`src/rtl/uart_pkg.sv`:
```
// rtl/uart_pkg.sv - shared UART types, oversampling constant and divisor helper
package uart_pkg;

    typedef enum logic [2:0] {
        ST_IDLE,
        ST_START,
        ST_DATA,
        ST_STOP,
        ST_BREAK
    } rx_state_t;

    localparam int OVS = 16;

    function automatic int rx_div(input int sys_clk, input int rate);
        return sys_clk / (rate * OVS);
    endfunction

endpackage

```
`src/rtl/uart_baud_tick.sv`:
```
// rtl/uart_baud_tick.sv - free-running divider emitting a one-cycle enable every DIV clocks
module uart_baud_tick #(
    parameter int DIV = 91
) (
    input  logic clk,
    input  logic reset,
    output logic tick
);

    localparam int CW = (DIV > 1) ? $clog2(DIV) : 1;

    logic [CW-1:0] cnt;

    always_ff @(posedge clk or negedge reset) begin
        if (!reset) begin
            cnt  <= '0;
            tick <= 1'b0;
        end else if (cnt == CW'(DIV - 1)) begin
            cnt  <= '0;
            tick <= 1'b1;
        end else begin
            cnt  <= cnt + CW'(1);
            tick <= 1'b0;
        end
    end

endmodule

```
`src/rtl/uart_rx.sv`:
```
// rtl/uart_rx.sv - 16x oversampling 8N1 receiver with held byte, valid/read handshake and error flags
module uart_rx
    import uart_pkg::*;
#(
    parameter int SYS_CLK = 14000000,
    parameter int RATE    = 9600
) (
    input  logic       clk,
    input  logic       reset,
    input  logic       rxd,
    input  logic       rd,
    output logic [7:0] dout,
    output logic       valid,
    output logic       frame_err,
    output logic       overrun
);

    localparam int DIV = rx_div(SYS_CLK, RATE);

    logic       rx_meta;
    logic       rxs;
    logic       tick;
    rx_state_t  state;
    logic [3:0] scnt;
    logic [2:0] bcnt;
    logic [7:0] shreg;
    logic       stop_ok;
    logic       load;

    uart_baud_tick #(.DIV(DIV)) u_tick (
        .clk   (clk),
        .reset (reset),
        .tick  (tick)
    );

    always_ff @(posedge clk or negedge reset) begin
        if (!reset) begin
            rx_meta <= 1'b1;
            rxs     <= 1'b1;
        end else begin
            rx_meta <= rxd;
            rxs     <= rx_meta;
        end
    end

    // A good stop bit is accepted into dout only if the old byte is gone or being read now.
    always_comb begin
        stop_ok = 1'b0;
        if (tick && state == ST_STOP && scnt == 4'd15 && rxs)
            stop_ok = 1'b1;
        load = stop_ok && (!valid || rd);
    end

    always_ff @(posedge clk or negedge reset) begin
        if (!reset) begin
            state     <= ST_IDLE;
            scnt      <= 4'd0;
            bcnt      <= 3'd0;
            shreg     <= 8'h00;
            dout      <= 8'h00;
            valid     <= 1'b0;
            frame_err <= 1'b0;
            overrun   <= 1'b0;
        end else begin
            frame_err <= 1'b0;

            if (load) begin
                dout  <= shreg;
                valid <= 1'b1;
                if (rd)
                    overrun <= 1'b0;
            end else if (stop_ok) begin
                overrun <= 1'b1;
            end else if (rd && valid) begin
                valid   <= 1'b0;
                overrun <= 1'b0;
            end

            if (tick) begin
                case (state)
                    ST_IDLE: begin
                        scnt <= 4'd0;
                        if (!rxs)
                            state <= ST_START;
                    end
                    ST_START: begin
                        if (scnt == 4'd7) begin
                            scnt <= 4'd0;
                            bcnt <= 3'd0;
                            state <= rxs ? ST_IDLE : ST_DATA;
                        end else begin
                            scnt <= scnt + 4'd1;
                        end
                    end
                    ST_DATA: begin
                        scnt <= scnt + 4'd1;
                        if (scnt == 4'd15) begin
                            shreg <= {rxs, shreg[7:1]};
                            bcnt  <= bcnt + 3'd1;
                            if (bcnt == 3'd7)
                                state <= ST_STOP;
                        end
                    end
                    ST_STOP: begin
                        scnt <= scnt + 4'd1;
                        if (scnt == 4'd15) begin
                            if (rxs) begin
                                state <= ST_IDLE;
                            end else begin
                                frame_err <= 1'b1;
                                state     <= ST_BREAK;
                            end
                        end
                    end
                    ST_BREAK: begin
                        scnt <= 4'd0;
                        if (rxs)
                            state <= ST_IDLE;
                    end
                    default: begin
                        state <= ST_IDLE;
                        scnt  <= 4'd0;
                    end
                endcase
            end
        end
    end

endmodule

```
`config.mk`:
```
export PLATFORM = asap7
export DESIGN_NAME = uart_rx
export DESIGN_NICKNAME = d
export VERILOG_FILES = /design/src/rtl/uart_pkg.sv /design/src/rtl/uart_baud_tick.sv /design/src/rtl/uart_rx.sv
export SDC_FILE = /design/constraint.sdc
export NUM_CORES = 1
export LEC_CHECK = 0
export BUFFER_PORTS_ARGS = -buffer_cell BUFx3_ASAP7_75t_R
export CAP_MARGIN = 20
export CORE_MARGIN = 0.75
export CORE_UTILIZATION = 40
export CORNER = TC
export DETAILED_ROUTE_END_ITERATION = 6
export MAX_ROUTING_LAYER = M5
export PLACE_DENSITY_LB_ADDON = 0.05
export SYNTH_ARGS = -nofsm -noshare
export SYNTH_HDL_FRONTEND = slang
export SYNTH_HIERARCHICAL = 1
export SYNTH_MINIMUM_KEEP_SIZE = 0
export SYNTH_SLANG_ARGS = --single-unit
```
`constraint.sdc`:
```
# times in ps, capacitances in fF
create_clock -name clk -period 613 [get_ports clk]
set_input_delay 61.3 -clock clk [delete_from_list [all_inputs] [get_ports clk]]
set_output_delay 61.3 -clock clk [all_outputs]
set_load 5 [all_outputs]
```
### Word-level counts from Yosys, hierarchy flattened

Index checks and enable logic that the tools add are counted.

* bits in registers: 39
* bits of input ports: 4
* output and inout port bits: 11

* $add $sub $neg: 3
* eq/ne operators: 16
* multiplexer cells: 27
* reductions and logical operators: 17

Operator list (number)
* $mux W3: 9
* $pmux W3 S5: 1
* $mux W1: 12
* $ne A2 B2 Y1 const B: 6
* $pmux W4 S2: 1
* $add A7 B1 Y7 const B: 1
* $eq A7 B7 Y1 const B: 1
* $mux W7: 1
* $reduce_and A7 Y1: 1
* $eq A3 B2 Y1 const B: 2
* $eq A3 B3 Y1 const B: 2
* $pmux W3 S2: 1
* $logic_and A1 B1 Y1: 5
* $add A4 B1 Y4 const B: 1
* $eq A4 B3 Y1 const B: 1
* $eq A4 B4 Y1 const B: 1
* $mux W4: 1
* $ne A2 B1 Y1 const B: 2
* $reduce_and A2 Y1: 2
* $reduce_and A4 Y1: 1
* $reduce_bool A2 Y1: 2
* $add A3 B1 Y3 const B: 1
* $eq A3 B1 Y1 const B: 1
* $logic_not A3 Y1: 1
* other kinds (6): 6

### Depth between registers and ports, before layout

Gate-level depths: netlist (run 1).

* depth after elaboration: 8
* mapped depth: 7

### Hierarchy

The synthesis (run 1) kept the hierarchy.

Modules (own cells, without submodules)
* uart_rx: instances 1, cells each 148, area an instance 22.366 µm², seq. area each 11.751 µm²
* uart_baud_tick: instances 1, cells each 37, area an instance 5.861 µm², seq. area each 3.033 µm²

### Least setup slack after synthesis (run 1)

No wires, ideal clock.

* path kind: register to register
* start: register state[1]
* end: register dout[0]
* library setup time: 19.0 ps
* arrival: 234.5 ps
* required time: 594.0 ps
* slack: 359.5 ps
* cell stages (with the launch flop): 7
* path buffers: 2
* clock period less this slack: 253.5 ps
* path through: DFFASRHQNx1 -> INVx2 -> AND3x2 -> AND4x1 -> BUFx6f -> BUFx12f -> OA21x2

* cells in the longest elaborated chain, start to end: 6

Ends and longest elaborated chain
* from (decl): line uart_rx.sv:23 `rx_state_t state;`
* from (signal assigned): line uart_rx.sv:90 `state <= rxs ? ST_IDLE : ST_DATA;`
* $eq A3 B2 Y1: line uart_rx.sv:49 `if (tick && state == ST_STOP && scnt == 4'd15 && rxs)`
* $logic_and A1 B1 Y1 (3 in a row): line uart_rx.sv:49
* $mux W1: line uart_rx.sv:49
* $logic_and A1 B1 Y1: line uart_rx.sv:51 `load = stop_ok && (!valid || rd);`
* to (signal assigned): line uart_rx.sv:68 `dout <= shreg;`
* to (decl): line uart_rx.sv:12 `output logic [7:0] dout,`

No other way between the ends.
A chain may end at the register's enable or synchronous reset.

### Final worst setup path (run 1)

* start: register scnt[1]
* end: register dout[4]

* cells in the longest elaborated chain, start to end: 5

Ends and longest elaborated chain
* from (decl): line uart_rx.sv:24 `logic [3:0] scnt;`
* from (signal assigned): line uart_rx.sv:92 `scnt <= scnt + 4'd1;`
* from (signal assigned): line uart_rx.sv:96 `scnt <= scnt + 4'd1;`
* from (signal assigned): line uart_rx.sv:105 `scnt <= scnt + 4'd1;`
* $eq A4 B4 Y1: line uart_rx.sv:49
* $logic_and A1 B1 Y1 (2 in a row): line uart_rx.sv:49
* $mux W1: line uart_rx.sv:49
* $logic_and A1 B1 Y1: line uart_rx.sv:51

No other way between the ends.

==> flow_summary.yaml, run 1 <==
timing:
  setup_tns_ps: 0
  min_period_ps: 323
  slew_headroom: 0.574
  rsz0062_at_grt: "false"
  fmax_mhz: 3100
  drv_slew: 0
  hold_ws_ps: 17.3
  hold_viol: 0
  worst_pin_slew_ps: 136
  setup_viol: 0
  finalCritPeriodShare: 0.526
  fin_skew_ps: 4.92
  setup_slack_ps: 290
logic_synthesis:
  synth_top_area_cell: "DFFASRHQNx1"
  synthTopCellsByArea: "DFFASRHQNx1 (52%), AND3x1 (5.6%), NAND2x1 (5.0%)"
  yosysTopAreaCellShare: 0.524
  async_reset_ff_frac: 1.00
  synth_area_um2: 28.2
  ys_ff_latch: 39
  synthCells: 185
  ys_types: 33
  synth-seq-area-share: 0.524
  synth-warning-count: 33
  synth_area_per_cell_um2: 0.153
  ys.flop_type: "DFFASRHQNx1"
setup_path:
  worstPathRequired_ps: 651
  arrival_ps: 360
  r2r_cells: 4
  cp_top_family: "simple AND/OR/NAND/NOR gates"
  cp_cell_sequence: "NOR2x2 -> AND4x2 -> AND4x1 -> OA21x2"
  crit_buf_inv: 0
  end_kind: "flop"
  crit_type: "reg -> reg"
  crit_slowest_cell: "AND4x1"
  cp_slowest_stage_delay_ps: 95
  crit_path_start_kind: "flop"
  crit_fanout: 16
  worst-path-stages: 4
layout:
  nFillCells: 343
  fin_nets: 242
  layout_common_cells: "DFFASRHQNx1 (39), TIEHIx1 (39), INVx1 (29), AND3x1 (18), NAND2x1 (16)"
  synthToLayoutAreaGrowth_pct: 16.6
  final_cell_area_um2: 32.9
  diodes: 0
  register_area_um2: 14.8
  drive_gt1_frac: 0.238
  utilization: 0.486
  multiInputGateArea_um2: 11.2
  instances_no_fill: 299
detailed_routing:
  vias: 1724
  drt_wl_total_um: 432
  wl_per_cell_um: 1.44
  final_antenna_net_count: 0
  remaining_drc_errors: 0
  vias_per_cell: 5.77
  dr.first_iter.drc_count: 32
  dr.pass1.iters: 3
clocking:
  cts_sinks: 39
  clk_latency_ps: 54
  clkTransAtPathRegs_ps: 36
  cts_tree: "built"
  clockBufferDepth: 2
  cts_repair_resize_count: 0
  root_buffer: "BUFx2"
  cts_buffers: 5
  h-tree-depth: 2
placed_design:
  dp_slack_ps: 295
  dpl_cell_area_um2: 32.0
  place.gp.congestion: 0.601
  dp_hpwl_um: 315
  place.port_buffers: 14
  place_inst: 290
pwr:
  powerDensity_nw_per_um2: 2880
  p_leak_nw: 24.4
  ir_drop_mv: 0.947
  power.total_mw: 0.0947
floorplanning:
  die_area_um2: 98.0
  die_y_um: 9.90
  die_w_um: 9.90
  start_util: 0.416
  core_area_um2: 67.8
  io_pins: 15
  num_rows: 30
status:
  outcome: "complete, no violations"
grt:
  grt_pass1_vias: 1589
  grt_usage: 0.0768
  grt_pass1_wl_um: 737
  overflow: 0
  grt_max_degree: 40
flow_run:
  cap_violations: 0
min_path:
  hold_path.class: "in -> async"
## repair_timing
| action | in CTS | in global routing |
|---|---|---|
| hold buffers | 1 | 0 |
| hold endpoints to repair | 1 | 0 |
| setup buffers | 0 | 0 |
## power by group
| group | total [mW] | internal, mW | switching (mW) |
|---|---|---|---|
| combinational | 0.00491 | 0.000969 | 0.00392 |
| clock | 0.0459 | 0.0212 | 0.0246 |
| sequential | 0.0439 | 0.0436 | 0.000318 |
## area by class of cell
cell class	instances	share of cell area
Timing Repair Buffer	15	0.0394
Clock inverter	1	0.00221
Multi-Input combinational cell	108	0.341
Inverter	30	0.0403
Clock buffer	7	0.0226
Tap cell	60	0.0531
Sequential cell	39	0.449
Tie cell	39	0.0518
## layer usage
metal	vias to the layer above	wire length, um	global-route usage
M7	-	0	-
M6	0	0	-
M5	0	11	0.0220
M4	14	23	0.0178
M3	62	208	0.111
M2	971	189	0.139
M1	677	-	-
## cells by family after synthesis
family,synth area share
buf+inv,0.0749
compound gates,0.151
simple gates,0.213
other cells,0.00310
xor+xnor,0.0341
flops,0.524
## state kept, by name, summed over array words and instances, names as in the netlist, 3 cells and up
signal / flops
scnt: 4
shreg: 8
state: 3
bcnt: 3
dout: 8
u_tick/cnt: 7
## worst register-to-register path, stage delays in order, from the launching register on
cell         delay (ps)
DFFASRHQNx1          90
NOR2x2               19
AND4x2               59
AND4x1               96
OA21x2               44
## Yosys cell counts, drive strengths merged, types with 3 or more instances
cell       number
AND2            7
AND3           19
AND4            7
AO21            9
AOI21           8
BUF             6
DFFASRHQN      39
INV            30
NAND2          16
NOR2            3
OA21           12
OAI21           3
OR4             3
XNOR2           3
XOR2            3
## path summary, 6_finish.rpt
check / startpoint / to / slack (ps)
setup / recovery: scnt[1] / dout[4] / 290
hold reg to reg: rx_meta / rxs / 42
hold / removal: reset / dout[5] / 17
setup reg to reg: scnt[1] / dout[4] / 290
min in group clk: rxd / rx_meta / 17
max in group asynchronous: reset / rx_meta / 531
(Power assumes the default switching activity.)
==> run 2: changes to the inputs <==
clock period = 300 ps   (was 613 ps; I/O delays follow)
==> run 2 against run 1 <==
Against the previous run:
- register-to-register slack worse by 270 ps
- largest cell class unchanged
- total power is 100% higher
- hold slack worse by 10 ps
- clock-buffer cell count is 1 lower
- global-route usage is 0.33 points higher
- critical path depth is 1 higher
- non-clock buffer count is 11 higher
- sequential power is 100% higher
- critical endpoint is now dout[5]
==> flow_summary.yaml, run 2 (synthesis results as in run 1) <==
pwr:
  ir_drop_mv: 1.93
  powerDensity_nw_per_um2: 5640
  p_leak_nw: 25.7
floorplanning:
  io_pins: 15
  num_rows: 30
  die_y_um: 9.90
  start_util: 0.416
  die_w_um: 9.90
  core_area_um2: 67.8
  die_area_um2: 98.0
clocking:
  cts_sinks: 39
  cts_repair_resize_count: 0
  hold_buffers: 6
  cts_tree: "built"
  clkTransAtPathRegs_ps: 39
  postCtsSetupBuffers: 0
  root_buffer: "BUFx2"
  h-tree-depth: 2
  clockBufferDepth: 2
  clk_latency_ps: 54
  cts_buffers: 5
setup_path:
  crit_slowest_cell: "DFFASRHQNx1"
  crit_fanout: 16
  crit_type: "reg -> reg"
  end_kind: "flop"
  cp_top_family: "simple AND/OR/NAND/NOR gates"
  arrival_ps: 315
  worstPathRequired_ps: 340
  crit_buf_inv: 1
  crit_path_start_kind: "flop"
  cp_slowest_stage_delay_ps: 90
  cp_cell_sequence: "NOR2x2 -> AND4x2 -> AND4x1 -> BUFx3 -> OA21x2"
status:
  outcome: "complete, no violations"
timing:
  setup_viol: 0
  worst_pin_slew_ps: 122
  fin_skew_ps: 4.93
  min_period_ps: 275
  finalCritPeriodShare: 0.918
  slew_headroom: 0.619
  fmax_mhz: 3630
  drv_slew: 0
  hold_ws_ps: 7.11
  rsz0062_at_grt: "false"
  setup_tns_ps: 0
  hold_viol: 0
grt:
  grt_max_degree: 40
  overflow: 0
  grt_pass1_vias: 1736
  grt_usage: 0.0801
  grt_pass1_wl_um: 778
detailed_routing:
  vias_per_cell: 5.85
  vias: 1813
  final_antenna_net_count: 0
  dr.first_iter.drc_count: 29
  wl_per_cell_um: 1.47
  remaining_drc_errors: 0
  drt_wl_total_um: 456
  dr.pass1.iters: 3
placed_design:
  dp_hpwl_um: 330
  place.gp.congestion: 0.601
  dpl_cell_area_um2: 32.5
  place.port_buffers: 14
min_path:
  hold_path.class: "in -> reg"
flow_run:
  cap_violations: 0
layout:
  register_area_um2: 14.8
  drive_gt1_frac: 0.272
  diodes: 0
  synthToLayoutAreaGrowth_pct: 19.5
  reg_top3: "dout (8), shreg (8), u_tick/cnt (7)"
  layout_common_cells: "DFFASRHQNx1 (39), TIEHIx1 (39), INVx1 (29), BUFx3 (19), AND3x1 (18)"
  multiInputGateArea_um2: 11.2
  final_cell_area_um2: 33.7
  nFillCells: 369
  fin_nets: 253
## run 2: cell types whose count changed in the layout (fill, tap and decap cells not counted)
cell,change
BUFx2,+6
BUFx3,+5
BUFx8,-1
INVx5,+1
## run 2: cell type report
cell class	instances	area share
Clock inverter	2	0.00519
Sequential cell	39	0.438
Timing Repair Buffer	26	0.0644
Clock buffer	6	0.0169
Tie cell	39	0.0506
Multi-Input combinational cell	108	0.333
Tap cell	60	0.0519
Inverter	30	0.0393
## run 2: metrics by stage
step                std cells  power (mW)   util  setup slack, ps
floorplan                 222      0.0981      -             46.5
global placement          295       0.103  0.479             36.2
detailed placement        295       0.103  0.479             32.1
CTS                       309       0.192  0.496             25.0
global route              310       0.199  0.497             17.9
finish                    310       0.190  0.497             24.6
## run 2: layer usage
layer	track usage	vias up	wire [um]
M7	-	-	0
M1	-	699	-
M2	0.131	1037	182
M4	0.0199	13	23
M6	-	0	0
M5	0.0186	0	10
M3	0.130	64	240
## run 2: worst min-delay path, delay by kind of cell
family | cells | cell delay [ps]
AOI/OAI and AO/OA | 2 | 17
buffers and inverters | 3 | 36
## run 2: final timing paths
kind,from,to,slack [ps],cells past startpoint
hold / removal,rd,overrun,7,5
setup reg to reg,scnt[1],dout[5],25,5
setup / recovery,scnt[1],dout[5],25,5
hold reg to reg,rx_meta,rxs,41,1
min in group asynchronous,reset,shreg[4],17,3
max in group asynchronous,reset,dout[4],215,4
## run 2: report_power, final
group / leakage, nW / switching, mW / total, mW / internal [mW]
clock network: 0.853 / 0.0546 / 0.0892 / 0.0345
logic: 19.1 / 0.00846 / 0.0114 / 0.00297
registers: 5.78 / 0.000628 / 0.0895 / 0.0889
==> run 3: changes to the inputs <==
==> constraint.sdc (replaced) <==
# times in ps, capacitances in fF
create_clock -name clk -period 300 [get_ports clk]
set_input_delay 15 -clock clk [delete_from_list [all_inputs] [get_ports clk]]
set_output_delay 15 -clock clk [all_outputs]
set_load 5 [all_outputs]
==> run 3 against run 2 <==
Against the previous run:
- utilization up 0.32 points
- clock power about the same
- cell count grew 0.97%
- global-route usage increased by 0.27 points
- sequential power about the same
- die area is the same
- non-clock buffer count up 3
- hold slack worse by 3.1 ps
- clock skew grew 0.21 ps
==> flow_summary.yaml, run 3 (synthesis results as in run 1) <==
timing:
  finalCritPeriodShare: 0.925
  slew_headroom: 0.485
  setup_viol: 0
  hold_ws_ps: 3.99
  setup_tns_ps: 0
  hold_viol: 0
  fmax_mhz: 3600
  fin_skew_ps: 5.14
  worst_pin_slew_ps: 165
  rsz0062_at_grt: "false"
  drv_slew: 0
  setup_slack_ps: 22.4
  min_period_ps: 278
layout:
  reg_top3: "dout (8), shreg (8), u_tick/cnt (7)"
  synthToLayoutAreaGrowth_pct: 20.2
  final_cell_area_um2: 33.9
  drive_gt1_frac: 0.281
  diodes: 0
  layout_common_cells: "DFFASRHQNx1 (39), TIEHIx1 (39), INVx1 (29), BUFx3 (19), AND3x1 (18)"
  instances_no_fill: 313
  fin_nets: 256
status:
  outcome: "complete, no violations"
pwr:
  p_comb_frac: 0.064
  powerDensity_nw_per_um2: 5630
  p_clk_frac: 0.468
  ir_drop_mv: 1.94
  share_seq_of_total_power: 0.469
  power.switching_mw: 0.0642
  p_int_mw: 0.127
  p_leak_nw: 25.9
  swShare: 0.336
floorplanning:
  num_rows: 30
  start_util: 0.416
  io_pins: 15
  die_y_um: 9.90
  die_area_um2: 98.0
  core_area_um2: 67.8
  die_w_um: 9.90
clocking:
  hold_buffers: 10
  h-tree-depth: 2
  cts_sinks: 39
  cts_tree: "built"
  cts_repair_resize_count: 0
  clockBufferDepth: 2
  cts_buffers: 5
  clkTransAtPathRegs_ps: 38
  clk_latency_ps: 55
  root_buffer: "BUFx2"
  postCtsSetupBuffers: 0
detailed_routing:
  final_antenna_net_count: 0
  drt_wl_total_um: 472
  dr.first_iter.drc_count: 38
  wl_m4_um: 32
  vias_per_cell: 5.96
  wl_m2_um: 185
  m3WireLength_um: 244
  vias: 1865
  dr.pass1.iters: 3
  wl_per_cell_um: 1.51
  remaining_drc_errors: 0
flow_run:
  cap_violations: 0
setup_path:
  r2r_cells: 5
  end_kind: "flop"
  crit_fanout: 16
  crit_path_start_kind: "flop"
  crit_type: "reg -> reg"
  worstPathRequired_ps: 339
  arrival_ps: 317
placed_design:
  place_inst: 295
  dp_slack_ps: 32.1
  dpl_cell_area_um2: 32.5
  dp_hpwl_um: 330
  place.port_buffers: 14
  place.gp.congestion: 0.601
grt:
  grt_pass1_vias: 1754
  grt_max_degree: 38
  grt_usage: 0.0828
  overflow: 0
  grt_pass1_wl_um: 796
min_path:
  whs_path_depth: 4
  hold_path.class: "in -> reg"
[run 3: worst paths after layout]
| path | startpoint | endpoint | slack (ps) |
|---|---|---|---|
| min in group asynchronous | reset | rxs | 9 |
| hold reg to reg | rx_meta | rxs | 40 |
| setup / recovery | scnt[1] | dout[5] | 22 |
| hold / removal | rxd | rx_meta | 4 |
| setup reg to reg | scnt[1] | dout[5] | 22 |
| max in group asynchronous | reset | scnt[1] | 214 |
[run 3: final cells by class]
class | count | area, um^2
fill | 369 | 33.9
timing repair buffer | 29 | 2.39
sequential | 39 | 14.8
multi-input combinational | 108 | 11.2
tap | 60 | 1.75
clock buffer | 6 | 0.569
inverter | 30 | 1.33
tie | 39 | 1.71
clock inverter | 2 | 0.175
[run 3: metrics by stage]
| step | utilization | total power [mW] |
|---|---|---|
| 4_1_cts | 0.501 | 0.193 |
| 2_1_floorplan | - | 0.0981 |
| 6_report | 0.501 | 0.191 |
| 5_1_grt | 0.501 | 0.200 |
| 3_5_place_dp | 0.479 | 0.103 |
| 3_3_place_gp | 0.479 | 0.103 |
[run 3: critical path, cell delays in order, from the launching register on]
cell and delay (ps):
DFFASRHQNx1 90, NOR2x2 18, AND4x2 49, AND4x1 34, BUFx3 34, OA21x2 31
[run 3: layer usage]
layer,track usage,part of all wire
M2,0.138,0.39
M5,0.0186,0.021
M4,0.0199,0.068
M7,-,0
M6,-,0
M3,0.133,0.52
[run 3: power by group through the flow]
stage | Combinational, mW | Sequential, mW | Clock [mW]
after floorplan | 0.00523 | 0.0929 | 0
after global placement | 0.00967 | 0.0930 | 0
after detailed placement | 0.00978 | 0.0930 | 0
after CTS | 0.0121 | 0.0895 | 0.0914
after global routing | 0.0132 | 0.0895 | 0.0973
final | 0.0122 | 0.0895 | 0.0893
